The PDK used here is IHP SG13G2 with a modified .lib file: the timing, capacitance and power values were changed, while the .lef, .gds and wire RC files are unchanged. All results below are for the modified .lib, and differ from what the original PDK gives.

`src/rtl/ex_pkg.sv`:
```
// ex_pkg: shared types and encodings for the execute-stage divide/sqrt scheduler
package ex_pkg;
  localparam int EX_XLEN = 64;
  typedef enum logic [1:0] {IDLE, BUSY, RESP} state_t;
  localparam logic UNIT_SEL_INT = 1'b0;
  localparam logic UNIT_SEL_FP = 1'b1;
  localparam logic [3:0] F_DIV = 4'h0;
  localparam logic [3:0] F_DIVU = 4'h1;
  localparam logic [3:0] F_REM = 4'h2;
  localparam logic [3:0] F_REMU = 4'h3;
  localparam logic [3:0] F_FDIV = 4'h8;
  localparam logic [3:0] F_FSQRT = 4'h9;
  typedef struct packed {
    logic [EX_XLEN-1:0] result;
    logic [4:0] rd;
    logic reg_type;
  } res_t;
endpackage

```
`src/rtl/ex_mc_arbiter_rr_arb2.sv`:
```
// rr_arb2: two-way round-robin arbiter; the side not granted last wins a tie
module rr_arb2 (
  input logic clk,
  input logic reset,
  input logic [1:0] req,
  input logic en,
  output logic [1:0] gnt,
  output logic sel
);
  logic last_grant;
  assign sel = req[1] & (~req[0] | ~last_grant);
  assign gnt = en ? {req[1] & sel, req[0] & ~sel} : 2'b00;
  always_ff @(posedge clk or posedge reset)
    if (reset) last_grant <= 1'b1;
    else if (|gnt) last_grant <= sel;
endmodule

```
`src/rtl/ex_mc_arbiter.sv`:
```
// ex_mc_arbiter: schedules integer and FP requests onto the shared divide/sqrt unit
module ex_mc_arbiter
  import ex_pkg::*;
#(
  parameter int XLEN = EX_XLEN,
  parameter int TIMEOUT = 128
) (
  input logic clk,
  input logic reset,
  input logic flush,
  input logic int_valid,
  output logic int_ready,
  input logic [XLEN-1:0] int_op1,
  input logic [XLEN-1:0] int_op2,
  input logic [4:0] int_rd,
  input logic [3:0] int_funct,
  input logic fp_valid,
  output logic fp_ready,
  input logic [XLEN-1:0] fp_op1,
  input logic [XLEN-1:0] fp_op2,
  input logic [4:0] fp_rd,
  input logic [3:0] fp_funct,
  output logic unit_start,
  output logic unit_sel,
  output logic [XLEN-1:0] unit_op1,
  output logic [XLEN-1:0] unit_op2,
  output logic [3:0] unit_funct,
  output logic unit_abort,
  input logic unit_done,
  input logic [XLEN-1:0] unit_result,
  output logic wb_valid,
  input logic wb_ready,
  output logic [XLEN-1:0] wb_result,
  output logic [4:0] wb_rd,
  output logic wb_reg_type,
  output logic busy,
  output logic err_timeout
);
  localparam int CW = $clog2(TIMEOUT + 1);
  state_t state, state_n;
  logic [CW-1:0] cnt;
  logic [1:0] gnt;
  logic gsel, hs, expired;
  res_t rec;
  rr_arb2 u_arb (
    .clk,
    .reset,
    .req({fp_valid, int_valid}),
    .en(state == IDLE && !flush),
    .gnt,
    .sel(gsel)
  );
  assign int_ready = gnt[0];
  assign fp_ready = gnt[1];
  assign hs = |gnt;
  assign expired = state == BUSY && !unit_done && cnt == CW'(TIMEOUT - 1);
  assign wb_result = rec.result;
  assign wb_rd = rec.rd;
  assign wb_reg_type = rec.reg_type;
  // flush outranks completion and watchdog in every state
  always_comb begin
    state_n = state;
    wb_valid = state == RESP;
    busy = state != IDLE;
    state_n = state == IDLE ? (hs ? BUSY : IDLE)
            : state == BUSY ? (flush || expired ? IDLE : unit_done ? RESP : BUSY)
            : (flush || wb_ready ? IDLE : RESP);
  end
  always_ff @(posedge clk or posedge reset)
    if (reset) state <= IDLE;
    else state <= state_n;
  always_ff @(posedge clk or posedge reset)
    if (reset) begin
      cnt <= '0;
      unit_start <= 1'b0;
      unit_abort <= 1'b0;
      err_timeout <= 1'b0;
      unit_sel <= UNIT_SEL_INT;
      unit_op1 <= '0;
      unit_op2 <= '0;
      unit_funct <= '0;
      rec <= '0;
    end else begin
      unit_start <= hs;
      unit_abort <= state == BUSY && (flush || expired);
      err_timeout <= expired && !flush;
      cnt <= hs ? '0 : cnt + CW'(state == BUSY);
      if (hs) begin
        unit_sel <= gsel;
        unit_op1 <= gsel ? fp_op1 : int_op1;
        unit_op2 <= gsel ? fp_op2 : int_op2;
        unit_funct <= gsel ? fp_funct : int_funct;
        rec.rd <= gsel ? fp_rd : int_rd;
        rec.reg_type <= gsel;
      end
      if (state == BUSY && unit_done && !flush) rec.result <= unit_result;
    end
endmodule
```
`config.mk`:
```
export PLATFORM = ihp-sg13g2
export DESIGN_NAME = ex_mc_arbiter
export DESIGN_NICKNAME = d
export VERILOG_FILES = /design/src/rtl/ex_pkg.sv /design/src/rtl/ex_mc_arbiter_rr_arb2.sv /design/src/rtl/ex_mc_arbiter.sv
export SDC_FILE = /design/constraint.sdc
export NUM_CORES = 1
export LEC_CHECK = 0
export ABC_AREA = 1
export BUFFER_PORTS_ARGS = -buffer_cell sg13g2_buf_2
export CAP_MARGIN = 10
export CORE_MARGIN = 22
export CORE_UTILIZATION = 45
export CTS_CLUSTER_DIAMETER = 30
export DETAILED_ROUTE_END_ITERATION = 8
export LIB_FILES = /design/modified/sg13g2_stdcell_typ_1p20V_25C.lib
export PLACE_DENSITY = 0.88
export SLEW_MARGIN = 20
export SYNTH_ARGS = -nofsm -noshare
export SYNTH_HDL_FRONTEND = slang
export SYNTH_SLANG_ARGS = --single-unit
```
`constraint.sdc`:
```
create_clock -name clk -period 3.8 [get_ports clk]
set_clock_uncertainty 0.05 [all_clocks]
set_input_delay 0.19 -clock clk [delete_from_list [all_inputs] [get_ports clk]]
set_output_delay 0.19 -clock clk [all_outputs]
set_load 0.01 [all_outputs]
```
`ihp-sg13g2_excerpts/config.mk`:
```
# Excerpt of ihp-sg13g2/config.mk
# A value set with ?= is a default, which the design's own settings replace.
export DONT_USE_CELLS += \
sg13g2_lgcp_1 \
sg13g2_sighold \
sg13g2_slgcp_1 \
sg13g2_dfrbp_2
export IO_PLACER_V ?= Metal2
export IO_PLACER_H ?= Metal3
export CORE_MARGIN ?= 17.5
export PLACE_DENSITY ?= 0.65
export MIN_ROUTING_LAYER    ?= Metal2
export MAX_ROUTING_LAYER    ?= Metal5
```
`ihp-sg13g2_excerpts/tech.lef`:
```
# Excerpt of ihp-sg13g2/lef/sg13g2_tech.lef
LAYER Metal1
  TYPE ROUTING ;
  DIRECTION HORIZONTAL ;
  PITCH 0.42 ;
  WIDTH 0.16 ;
END Metal1
LAYER Metal2
  TYPE ROUTING ;
  DIRECTION VERTICAL ;
  PITCH 0.48 ;
  WIDTH 0.20 ;
END Metal2
LAYER Metal3
  TYPE ROUTING ;
  DIRECTION HORIZONTAL ;
  PITCH 0.42 ;
  WIDTH 0.20 ;
END Metal3
LAYER Metal4
  TYPE ROUTING ;
  DIRECTION VERTICAL ;
  PITCH 0.48 ;
  WIDTH 0.20 ;
END Metal4
LAYER Metal5
  TYPE ROUTING ;
  DIRECTION HORIZONTAL ;
  PITCH 0.42 ;
  WIDTH 0.20 ;
END Metal5
# Excerpt of ihp-sg13g2/lef/sg13g2_stdcell.lef
SITE CoreSite
  CLASS CORE ;
  SIZE 0.48 BY 3.78 ;
END CoreSite
```
`ihp-sg13g2_excerpts/setRC.tcl`:
```
# Excerpt of ihp-sg13g2/setRC.tcl
# Resistance in kohm and capacitance in pF, per um of wire. Final timing uses extracted values instead.
set_layer_rc -layer Metal2 -resistance 2.53519E-03 -capacitance 1.69121E-04
set_layer_rc -layer Metal3 -resistance 1.54329E-03 -capacitance 1.82832E-04
set_layer_rc -layer Metal4 -resistance 6.31424E-04 -capacitance 1.66454E-04
set_layer_rc -layer Metal5 -resistance 6.84051E-04 -capacitance 8.57431E-05
set_wire_rc -signal -resistance 2.07259E-03 -capacitance 1.73072E-04
set_wire_rc -clock -resistance 2.48603E-03 -capacitance 1.44812E-04
```
`ihp-sg13g2_excerpts/modified/cells.lib`:
```
/* modified .lib (not the original values) */
/* An excerpt, not the whole library; the values are the modified ones that the flow read. It holds,
   for a selection of cell families, the type with the most total area after synthesis (run 1). It
   also covers part of the worst setup path after synthesis (run 1). Some of that path's arcs have
   their delay table, with only the index points near the path's slews and loads. The other tables
   are samples, cut to their first index points. Other cells, attributes and tables are omitted. */
/* /design/modified/sg13g2_stdcell_typ_1p20V_25C.lib (modified) */
library (sg13g2_stdcell_typ_1p20V_25C) {
  delay_model : table_lookup;
  capacitive_load_unit (1,pf);
  leakage_power_unit : "1pW";
  time_unit : "1ns";
  voltage_unit : "1V";
  nom_voltage : 1.2;
  power_lut_template (POWER_7x7ds1) {
    variable_1 : input_transition_time;
    variable_2 : total_output_net_capacitance;
  }
  lu_table_template (TIMING_DELAY_7x7ds1) {
    variable_1 : input_net_transition;
    variable_2 : total_output_net_capacitance;
  }
  power_lut_template (passive_POWER_7x1ds1) {
    variable_1 : input_transition_time;
  }
  cell (sg13g2_and2_1) {
    area : 9.072;
    cell_leakage_power : 161.004;
    pin (X) {
      direction : "output";
      function : "(A*B)";
      timing () {
        related_pin : "A";
        timing_sense : positive_unate;
        timing_type : combinational;
        cell_rise (TIMING_DELAY_7x7ds1) {
          index_1 ("0.0186, 0.0966");
          index_2 ("0.001, 0.0234");
          values ( \
            "0.0676235, 0.137784", \
            "0.100457, 0.17161" \
          );
        }
      }
    }
    pin (A) {
      direction : "input";
      capacitance : 0.00246628;
      rise_capacitance : 0.00246804;
      fall_capacitance : 0.00246452;
    }
    pin (B) {
      direction : "input";
      capacitance : 0.00246004;
      rise_capacitance : 0.00251181;
      fall_capacitance : 0.00240826;
    }
  }
  cell (sg13g2_buf_16) {
    area : 45.36;
    cell_leakage_power : 1967.25;
    pin (X) {
      direction : "output";
      function : "A";
    }
    pin (A) {
      direction : "input";
      capacitance : 0.0155154;
      rise_capacitance : 0.0157756;
      fall_capacitance : 0.0152552;
    }
  }
  cell (sg13g2_buf_2) {
    area : 9.072;
    pin (X) {
      direction : "output";
      function : "A";
      timing () {
        related_pin : "A";
        timing_sense : positive_unate;
        timing_type : combinational;
        cell_fall (TIMING_DELAY_7x7ds1) {
          index_1 ("0.0186, 0.0966");
          index_2 ("0.001, 0.0468");
          values ( \
            "0.053722, 0.10786", \
            "0.0856493, 0.140931" \
          );
        }
      }
    }
    pin (A) {
      direction : "input";
      capacitance : 0.00238353;
      rise_capacitance : 0.00242333;
      fall_capacitance : 0.00234372;
    }
  }
  cell (sg13g2_dfrbpq_1) {
    area : 48.9888;
    cell_leakage_power : 964.875;
    pin (Q) {
      direction : "output";
      function : "IQ";
      timing () {
        related_pin : "CLK";
        timing_sense : non_unate;
        timing_type : rising_edge;
        cell_rise (TIMING_DELAY_7x7ds1) {
          index_1 ("0.0186, 0.0966");
          index_2 ("0.001, 0.0234");
          values ( \
            "0.12036, 0.170598", \
            "0.14929, 0.199971" \
          );
        }
      }
    }
    pin (CLK) {
      direction : "input";
      capacitance : 0.00216035;
      rise_capacitance : 0.00231609;
      fall_capacitance : 0.00197865;
      internal_power () {
        rise_power (passive_POWER_7x1ds1) {
          index_1 ("0.0186, 0.0966");
          values ( \
            "0.0117096, 0.0113001" \
          );
        }
      }
    }
    pin (D) {
      direction : "input";
      capacitance : 0.0011073;
      rise_capacitance : 0.00109943;
      fall_capacitance : 0.00111518;
    }
    pin (RESET_B) {
      direction : "input";
      capacitance : 0.00396759;
      rise_capacitance : 0.00397534;
      fall_capacitance : 0.00396114;
    }
    ff (IQ,IQN) {
      clear : "RESET_B'";
      clocked_on : "CLK";
      next_state : "D";
    }
  }
  cell (sg13g2_inv_1) {
    area : 5.4432;
    cell_leakage_power : 126.636;
    pin (Y) {
      direction : "output";
      function : "!(A)";
    }
    pin (A) {
      direction : "input";
      capacitance : 0.00318287;
      rise_capacitance : 0.00324031;
      fall_capacitance : 0.00312544;
    }
  }
  cell (sg13g2_inv_4) {
    area : 10.8864;
    pin (Y) {
      direction : "output";
      function : "!(A)";
      timing () {
        related_pin : "A";
        timing_sense : negative_unate;
        timing_type : combinational;
        cell_rise (TIMING_DELAY_7x7ds1) {
          index_1 ("0.0186, 0.0966, 0.174");
          index_2 ("0.001, 0.0936");
          values ( \
            "0.0168771, 0.0852537", \
            "0.0313767, 0.128092", \
            "0.0383506, 0.161943" \
          );
        }
      }
    }
    pin (A) {
      direction : "input";
      capacitance : 0.0124554;
      rise_capacitance : 0.0126788;
      fall_capacitance : 0.012232;
    }
  }
  cell (sg13g2_nand2_1) {
    area : 7.2576;
    cell_leakage_power : 98.3072;
    pin (Y) {
      direction : "output";
      function : "!(A*B)";
      internal_power () {
        related_pin : "B";
        rise_power (POWER_7x7ds1) {
          index_1 ("0.0186, 0.0966");
          index_2 ("0.001, 0.0234, 0.039");
          values ( \
            "0.00272377, 0.00292979, 0.00289532", \
            "0.00251076, 0.00273971, 0.00274696" \
          );
        }
      }
    }
    pin (A) {
      direction : "input";
      capacitance : 0.00239532;
      rise_capacitance : 0.00242994;
      fall_capacitance : 0.0023607;
    }
    pin (B) {
      direction : "input";
      capacitance : 0.00247184;
      rise_capacitance : 0.0025697;
      fall_capacitance : 0.00237397;
    }
  }
  cell (sg13g2_nand3_1) {
    area : 9.072;
    pin (Y) {
      direction : "output";
      function : "!(A*B*C)";
      timing () {
        related_pin : "C";
        timing_sense : negative_unate;
        timing_type : combinational;
        cell_fall (TIMING_DELAY_7x7ds1) {
          index_1 ("0.0186, 0.0966");
          index_2 ("0.001, 0.0234");
          values ( \
            "0.0611517, 0.205989", \
            "0.0886954, 0.239426" \
          );
        }
      }
    }
    pin (A) {
      direction : "input";
      capacitance : 0.00239021;
      rise_capacitance : 0.00242006;
      fall_capacitance : 0.00236035;
    }
    pin (B) {
      direction : "input";
      capacitance : 0.00249788;
      rise_capacitance : 0.00258538;
      fall_capacitance : 0.00241038;
    }
    pin (C) {
      direction : "input";
      capacitance : 0.00247271;
      rise_capacitance : 0.00257321;
      fall_capacitance : 0.00237221;
    }
  }
  cell (sg13g2_nor2_1) {
    area : 7.2576;
    cell_leakage_power : 125.214;
    pin (Y) {
      direction : "output";
      function : "!(A+B)";
    }
    pin (A) {
      direction : "input";
      capacitance : 0.00310149;
      rise_capacitance : 0.00307242;
      fall_capacitance : 0.00313056;
    }
    pin (B) {
      direction : "input";
      capacitance : 0.00297744;
      rise_capacitance : 0.00305263;
      fall_capacitance : 0.00290225;
    }
  }
  cell (sg13g2_nor2_2) {
    area : 10.8864;
    pin (Y) {
      direction : "output";
      function : "!(A+B)";
      timing () {
        related_pin : "B";
        timing_sense : negative_unate;
        timing_type : combinational;
        cell_rise (TIMING_DELAY_7x7ds1) {
          index_1 ("0.0966, 0.174");
          index_2 ("0.001, 0.0234");
          values ( \
            "0.0526166, 0.135907", \
            "0.0633889, 0.164845" \
          );
        }
        cell_fall (TIMING_DELAY_7x7ds1) {
          index_1 ("0.0186, 0.0966, 0.174");
          index_2 ("0.001, 0.0234");
          values ( \
            "0.0201522, 0.0485626", \
            "0.039406, 0.0887908", \
            "0.0495534, 0.115121" \
          );
        }
      }
    }
    pin (A) {
      direction : "input";
      capacitance : 0.00591939;
      rise_capacitance : 0.00587275;
      fall_capacitance : 0.00596602;
    }
    pin (B) {
      direction : "input";
      capacitance : 0.00571641;
      rise_capacitance : 0.00586614;
      fall_capacitance : 0.00556666;
    }
  }
  cell (sg13g2_o21ai_1) {
    area : 9.072;
    cell_leakage_power : 254.546;
    pin (Y) {
      direction : "output";
      function : "!((A1+A2)*B1)";
      timing () {
        related_pin : "A1";
        timing_sense : negative_unate;
        timing_type : combinational;
        cell_rise (TIMING_DELAY_7x7ds1) {
          index_1 ("0.0186, 0.0966");
          index_2 ("0.001, 0.0234, 0.039");
          values ( \
            "0.0868939, 0.290715, 0.430279", \
            "0.123953, 0.332842, 0.472774" \
          );
        }
      }
      internal_power () {
        related_pin : "B1";
        rise_power (POWER_7x7ds1) {
          index_1 ("0.0186, 0.0966, 0.174");
          index_2 ("0.001, 0.0234");
          values ( \
            "0.00186423, 0.00242956", \
            "0.00169541, 0.00216974", \
            "0.00185863, 0.00201051" \
          );
        }
      }
    }
    pin (A1) {
      direction : "input";
      capacitance : 0.00337155;
      rise_capacitance : 0.00346418;
      fall_capacitance : 0.00327892;
    }
    pin (A2) {
      direction : "input";
      capacitance : 0.0033406;
      rise_capacitance : 0.00352754;
      fall_capacitance : 0.00315366;
    }
    pin (B1) {
      direction : "input";
      capacitance : 0.00320963;
      rise_capacitance : 0.00329962;
      fall_capacitance : 0.00311964;
    }
  }
}
```
(results with the modified .lib)
; Use of the excerpt's cells after synthesis (run 1)
[synth_cell_usage]
columns = cell_type, n, area_um2
row1 = dfrbpq_1, 216, 10581.6
row2 = nand2_1, 723, 5247.2
row3 = o21ai_1, 67, 607.8
row4 = buf_16, 10, 453.6
row5 = inv_1, 73, 397.4
row6 = buf_2, 32, 290.3
row7 = nor2_1, 13, 94.3
row8 = nand3_1, 4, 36.3
row9 = nor2_2, 3, 32.7
row10 = inv_4, 2, 21.8
row11 = and2_1, 1, 9.1
row12 = types not in the excerpt (12), 234, 2659.9
row13 = all cells, 1378, 20432.0

; Worst setup path after synthesis (run 1), arc by arc
; Ideal clock, no wire load.
[synth_launch]
path_type = input -> output
port_arrival_ns = 0.1900
[synth_path_arcs]
columns = cell_type, pins, edges, in_slew_ns, output_load_pF, cell_delay_ns
row1 = inv_4, A->Y, fall->rise, 0.0000, 0.0102, 0.0195
row2 = nand3_1, C->Y, rise->fall, 0.0150, 0.0112, 0.1256
row3 = nor2_2, B->Y, fall->rise, 0.1232, 0.0191, 0.1287
row4 = nor2_2, B->Y, rise->fall, 0.1121, 0.0077, 0.0571
row5 = buf_8, A->X, fall->fall, 0.0375, 0.0509, 0.0789
row6 = buf_2, A->X, fall->fall, 0.0308, 0.0242, 0.0862
row7 = nor2_1, B->Y, fall->rise, 0.0436, 0.0100, 0.0995
[synth_path_end]
t_arrival_ns = 0.7856
required_time_ns = 3.5600
setup_slack_ns = 2.7744

(results with the modified .lib)
==> impl_results.md, run 1 <==
- Power Total: roughly 13 mW
- H-tree depth: 3
- Total gr overflow: 0
- Worst-Margin Slew: 0.2841 ns
- Cells after Synth: roughly 1400
- CTS resizes: 0
- Total track usage: about an eighth
- Longest Clk Path Bufs: 3
- Setup slack after layout: around 1.9 ns
- PortBufs: between 500 and 600
- Syn avg cell area: ~15 um^2
- Initial Util: roughly 45%
- Finish-stage setup viols: 0
- Achievable Freq: ~530 MHz
- Num rows: between 50 and 60
- Placed cells: 1999
- Bufs and invs on worst path: 9
- Synth Warn #: 1
- Die H: around 260 um
- Ports: roughly 560
- WS Path Type: primary input to flip-flop
- Worst Path Arrival: 2.01 ns
- Cts bufs inserted: 64
- Synth-to-Final Area Change: 39.89%
- Status: completed
- Multi-input logic area: about 8100 um^2
- Length of routed Metal4 wiring: between 2000 and 3000 um
- Final hold vios: 0
- WL final: between 60000 and 70000 um
- # nets final: 2411
- Synth Cell Area: 20430 um^2
- Final slew viol count: 0
- Final Cycle Share: 49.54%
- Die area: between 60000 and 70000 um^2
- 1st-pass router iterations: 5
- Final TNS setup: 0 ns
- Pin count of the biggest net entering global routing: 9
- DR vias: around 11000
- Max-cap viol count: 0
- Initial antenna violation count: 0
- # Taps: 0
- Core area: 45010 um^2
- Worst hold path class: primary input to flip-flop
- Cell family with most CP delay: buffers and inverters
- #FFs+latches synth: approximately 220
- WL Metal2: around 31000 um
- Share of layout cells above drive strength 1: between 40% and 50%
- CTS sink cnt: between 200 and 250
- Layout fillers: around 2200
- Power Density: ~440 nW/um^2
- DIE WIDTH: 257.1 um
- RD Place Congestion: 0.6504
- # diodes: 0
- Unrepaired setup endpoints after global routing: false
- Final instance area: ~29000 um^2
- Global-route wire length before repair: about 88000 um
- WL per Instance: approximately 29 um
- Cell Count, Final, Fillers Out: around 2100
- Leakage power: between 2000 and 2500 nW
- Metal3 WL: roughly 26000 um
- Critical Path Start Type: primary input
- Smallest hold slack: approximately 0.050 ns
- CTS tree: done
- Clock Latency Late Sink: between 0.2 and 0.3 ns
- Vias in the first global route: 11750
- Final ANT Viol Nets: 0
- Net count after synthesis: 1723
- Required time worst endpoint: approximately 3.9 ns
- Slew HR: 88.67%
- Slowest cell on the critical path: dlygate4sd3_1
- Crit path capture type: flip-flop
- Fin crit period: approximately 1.9 ns
- Dpl ws: between 1.5 and 2 ns
- Most common cell on crit path: buf_1
- Max-fanout violation count: 0
- DPL Wire Length: 48120 um
- Clock transition at path regs: about 0.02 ns
- Root buf cell: buf_8
- Drt drc: 0
- Seq/Total Area, Yosys: roughly 52%
- Post-layout util: 63.50%
- Sequential cell area: 10580 um^2
- Worst vdd ir: 26550 uV
- Yosys cell types: 23
- Placed cell areas: 25250 um^2
- Worst Path Max Fanout: 8
- DRT iter0 DRCs: 684
- CP peak stage delay: 0.32 ns
- Cell-by-cell trace of the critical path: dlygate4sd3_1 > buf_2 > inv_4 > nand3_1 > nor2_2 > nor2_2 > buf_1 > buf_1 > buf_1 > buf_1 > buf_1 > buf_1 > nand2_1 > nand2_2
- Via density: 5.435
## final cells by class
cell class                      count  area share, %
Clock buffer                       96          11.29
Clock inverter                     12         0.3174
Inverter                           77          1.555
Multi-Input combinational cell   1007          28.49
Sequential cell                   216          37.02
Timing Repair Buffer              700          21.32
## flip-flops by register name, indices dropped and copies added, names as in the netlist
signal	flops
wb_result	64
wb_rd	5
unit_op1	64
unit_start	1
unit_funct	4
unit_abort	1
err_timeout	1
wb_reg_type	1
cnt	8
state	2
u_arb.last_grant	1
unit_op2	64
## repair_timing
item                                   in CTS  in global routing
hold buffers                                1                  0
endpoints found under the hold margin       1                  0
setup buffers                               0                  0
## worst min-delay path, cell delays in order
cell and delay (ns):
buf_2 0.05, inv_1 0.03, o21ai_1 0.06
## power by group
part / switching [mW] / internal, mW / total, mW
Combinational: 1.20 / 1.41 / 2.61
Clock: 0.865 / 4.30 / 5.17
Sequential: 0.295 / 4.51 / 4.80
## metal layers
metal / part of all wire, % / GRT usage, % / vias up
Metal1: - / - / 5744
Metal2: 52 / 29.66 / 5339
Metal3: 44 / 18.03 / 371
Metal4: 4.6 / 0.5712 / 2
Metal5: 0.079 / 0 / -
## logic make-up (layout without fill, tap and decap cells)
logic type,count (synthesis),after routing,synth area share [%]
compound gates,67,67,2.975
simple gates,940,940,36.88
buf+inv,155,885,8.356
flops,216,216,51.79
## final timing paths
kind,depth (start not counted),startpoint,to,slack (ns)
min reg2reg,2,unit_op2[31]$_DFFE_PP0P_,unit_op2[31]$_DFFE_PP0P_,0.19
min,3,unit_result[25],wb_result[25]$_DFFE_PP0P_,0.05
min in group asynchronous,2,reset,unit_op2[0]$_DFFE_PP0P_,0.09
max reg2reg,15,u_arb.last_grant$_DFFE_PP1P_,unit_op1[61]$_DFFE_PP0P_,1.93
max,14,flush,unit_op2[4]$_DFFE_PP0P_,1.92
max in group asynchronous,8,reset,state[1]$_DFF_PP0_,2.49
## Yosys cell counts
| cell | number | area (um^2) |
|---|---|---|
| buf_16 | 10 | 453.6 |
| nand3_1 | 4 | 36.29 |
| nor2b_2 | 1 | 12.70 |
| inv_1 | 73 | 397.4 |
| buf_4 | 13 | 188.7 |
| o21ai_1 | 67 | 607.8 |
| inv_2 | 1 | 7.258 |
| and2_1 | 1 | 9.072 |
| buf_1 | 13 | 94.35 |
| nand2_1 | 723 | 5247 |
| inv_4 | 2 | 21.77 |
| buf_8 | 10 | 235.9 |
| nor3_1 | 5 | 45.36 |
| dfrbpq_1 | 216 | 10580 |
| nor2_2 | 3 | 32.66 |
| nand4_1 | 1 | 10.89 |
| nor2b_1 | 5 | 45.36 |
| nand2_2 | 181 | 1970 |
| nand2b_1 | 2 | 18.14 |
| nand3b_1 | 1 | 12.70 |
| nor2_1 | 13 | 94.35 |
| inv_8 | 1 | 18.14 |
| buf_2 | 32 | 290.3 |
## layout by cell type, fill, tap and decap left out, types with 12 or more instances in the layout
cell type and n:
buf_1 145, buf_16 56, buf_2 561, buf_4 17, buf_8 16, dfrbpq_1 216, inv_1 73, inv_2 12
nand2_1 723, nand2_2 181, nor2_1 13, o21ai_1 67
No activity file was read; power rests on OpenSTA's default activity.
==> inputs of run 2 (changes only) <==
- ABC_AREA: 1 -> 0
- CORE_UTILIZATION: 45 -> 43
- PLACE_DENSITY: 0.88 -> 0.9
- clock period: 3.8 -> 1.6 ns (I/O delays scaled with it)
(results with the modified .lib)
==> run 2 against run 1 <==
Die area fell by 4.8%. Total power rose by 120%. Largest cell class unchanged. Critical path type unchanged. Synthesized cell count fell by 53%.
==> impl_results.md, run 2 <==
- Leakage power: about 2200 nW
- Total track usage: 11.64%
- RD Place Congestion: about 0.66
- Top cells by area, synth: dfrbpq_1 58%, mux2_1 33%, buf_8 2.6%
- Final ANT Viol Nets: 0
- #FFs+latches synth: between 200 and 250
- Switching part of the total: around 17%
- Post-layout util: roughly two thirds
- 1st-pass router iterations: 4
- Final slew viol count: 0
- Synth Cell Area: about 18000 um^2
- Slew HR: around nine tenths
- Cts bufs inserted: 63
- Root buf cell: buf_8
- Hold buffer count at cts: 66
- Clock transition at path regs: 0.02 ns
- Final TNS setup: 0 ns
- CTS tree: done
- Sequential power share: between 30% and 40%
- CTS resizes: 0
- Initial antenna violation count: 0
- Worst Path Arrival: 1.56 ns
- Global-route wire length before repair: 80020 um
- Syn avg cell area: 28.13 um^2
- Seq/Total Area, Yosys: 57.53%
- Final Cycle Share: between 90% and 100%
- R2r startpoint: u_arb.last_grant$_DFFE_PP1P_
- Initial Util: 43.66%
- Critical Path Start Type: primary input
- Clk pwr share: a little over two fifths
- Pin count of the biggest net entering global routing: 9
- Cells after Synth: between 600 and 700
- Final hold vios: 0
- Via density: about 5.8
- Synth-to-Final Area Change: 49.79%
- DPL Wire Length: 41650 um
- Unrepaired setup endpoints after global routing: false
- Worst vdd ir: about 9900 uV
- Max-fanout violation count: 0
- Finish-stage setup viols: 0
- # diodes: 0
- # nets final: about 1700
- Achievable Freq: slightly below 700 MHz
- Total gr overflow: 0
- Synth top area share: 57.53%
- Required time worst endpoint: between 1.5 and 2 ns
- Vias in the first global route: around 9100
- Die area: 62910 um^2
- WL per Instance: 39.78 um
- Top cell type by total area after synthesis: dfrbpq_1
- Crit path capture type: flip-flop
- Fin crit period: 1.449 ns
- Die H: about 250 um
- Layout fillers: between 1500 and 2000
- R2r endpoint: unit_op2[34]$_DFFE_PP0P_
- Most frequent cells in the layout: 595 x buf_2, 338 x mux2_1, 216 x dfrbpq_1
- Setup slack after layout: around 0.15 ns
- # Taps: 0
- Synth Warn #: 1
- Metal3 WL: 25840 um
- Status: completed
- Clock Latency Late Sink: 0.26 ns
- Sw power: between 4 and 5 mW
- H-tree depth: 3
- Num rows: 54
- DR vias: 8338
- Ports: 555
- Hold Startpoint: unit_result[30]
- Hold path endpoint: wb_result[30]$_DFFE_PP0P_
- CTS sink cnt: about 220
- Commonest non-fill, non-tap cell in the layout: buf_2
- Worst hold path class: primary input to flip-flop
- R2R cell count: 6
- DRT iter0 DRCs: slightly above 500
- Max-cap viol count: 0
- Yosys cell types: 24
- Core area: 42130 um^2
- Share of layout cells above drive strength 1: about half
- Worst Path Max Fanout: 8
- Setup Buffers After CTS: 0
- Power Density: approximately 1000 nW/um^2
- WS Path Type: primary input to flip-flop
- PortBufs: 554
- Length of routed Metal4 wiring: 1557 um
- Gate power share: between 10% and 20%
- WL final: between 50000 and 60000 um
- Dpl ws: ~0.16 ns
- Reg2reg setup slack: 0.18 ns
- Ys flop type: dfrbpq_1
- Most common cell in the synthesized netlist: mux2_1
- WL Metal2: around 30000 um
- Smallest hold slack: between 0.02 and 0.025 ns
- Most frequent cells after synthesis: 338 x mux2_1, 216 x dfrbpq_1, 20 x buf_8
- Worst-Margin Slew: roughly 0.24 ns
- Cell count of the worst hold path: 2
- Internal power: 23.24 mW
- DIE WIDTH: about 250 um
- Longest Clk Path Bufs: 3
- Drt drc: 0
- Net count after synthesis: around 1000
-- run 2: metal layers --
| layer | track usage (%) | vias up | share of wire (%) |
|---|---|---|---|
| Metal5 | 0 | - | 0.010 |
| Metal4 | 0.4507 | 2 | 2.7 |
| Metal3 | 18.29 | 203 | 45 |
| Metal2 | 29.04 | 4069 | 52 |
| Metal1 | - | 4064 | - |
-- run 2: worst max path at each step --
stage / endpoint / slack, ns / from
2_1_floorplan: unit_funct[0]$_DFFE_PP0P_ / 0.59 / u_arb.last_grant$_DFFE_PP1P_
3_3_place_gp: wb_rd[1]$_DFFE_PP0P_ / 0.18 / int_valid
3_5_place_dp: unit_op1[53]$_DFFE_PP0P_ / 0.16 / int_valid
4_1_cts: int_ready / 0.17 / u_arb.last_grant$_DFFE_PP1P_
5_1_grt: int_ready / 0.08 / u_arb.last_grant$_DFFE_PP1P_
6_report: unit_op2[30]$_DFFE_PP0P_ / 0.15 / flush
-- run 2: area by class of cell --
cell class	count	area [um^2]	area share [%]
Clock buffer	93	3153	11.44
Clock inverter	13	116.1	0.4214
Inverter	5	32.66	0.1185
Multi-Input combinational cell	389	6664	24.19
Sequential cell	216	10580	38.40
Timing Repair Buffer	726	7005	25.42
-- run 2: power by group through the flow --
stage	combinational [mW]	sequential, mW	clock [mW]
global route	5.30	10.9	12.4
detailed placement	4.76	10.7	0
finish	5.05	10.8	12.1
global placement	4.67	10.7	0
CTS	4.98	10.7	12.1
floorplan	1.89	11.0	0
-- run 2: per-stage QoR --
step / total power [mW] / cell area, um^2 / std cells
6_report: 27.95 / 27550 / 1442
3_5_place_dp: 15.48 / 23210 / 1270
4_1_cts: 27.80 / 27550 / 1442
2_1_floorplan: 12.86 / 18400 / 654
5_1_grt: 28.57 / 27550 / 1442
3_3_place_gp: 15.35 / 23210 / 1270
-- run 2: cell families after synthesis --
logic type | synth area share (%)
XOR/XNOR | 0.5524
AO/OA/AOI/OAI | 0.4044
buffers and inverters | 6.244
flip-flops | 57.53
multiplexers | 33.34
AND/OR/NAND/NOR | 1.933
-- run 2: critical path: stages --
cell and delay, ns:
dlygate4sd3_1 0.35, buf_2 0.12, nor3_2 0.14, nor2b_2 0.16, buf_8 0.09, buf_1 0.10
buf_1 0.21, mux2_1 0.31
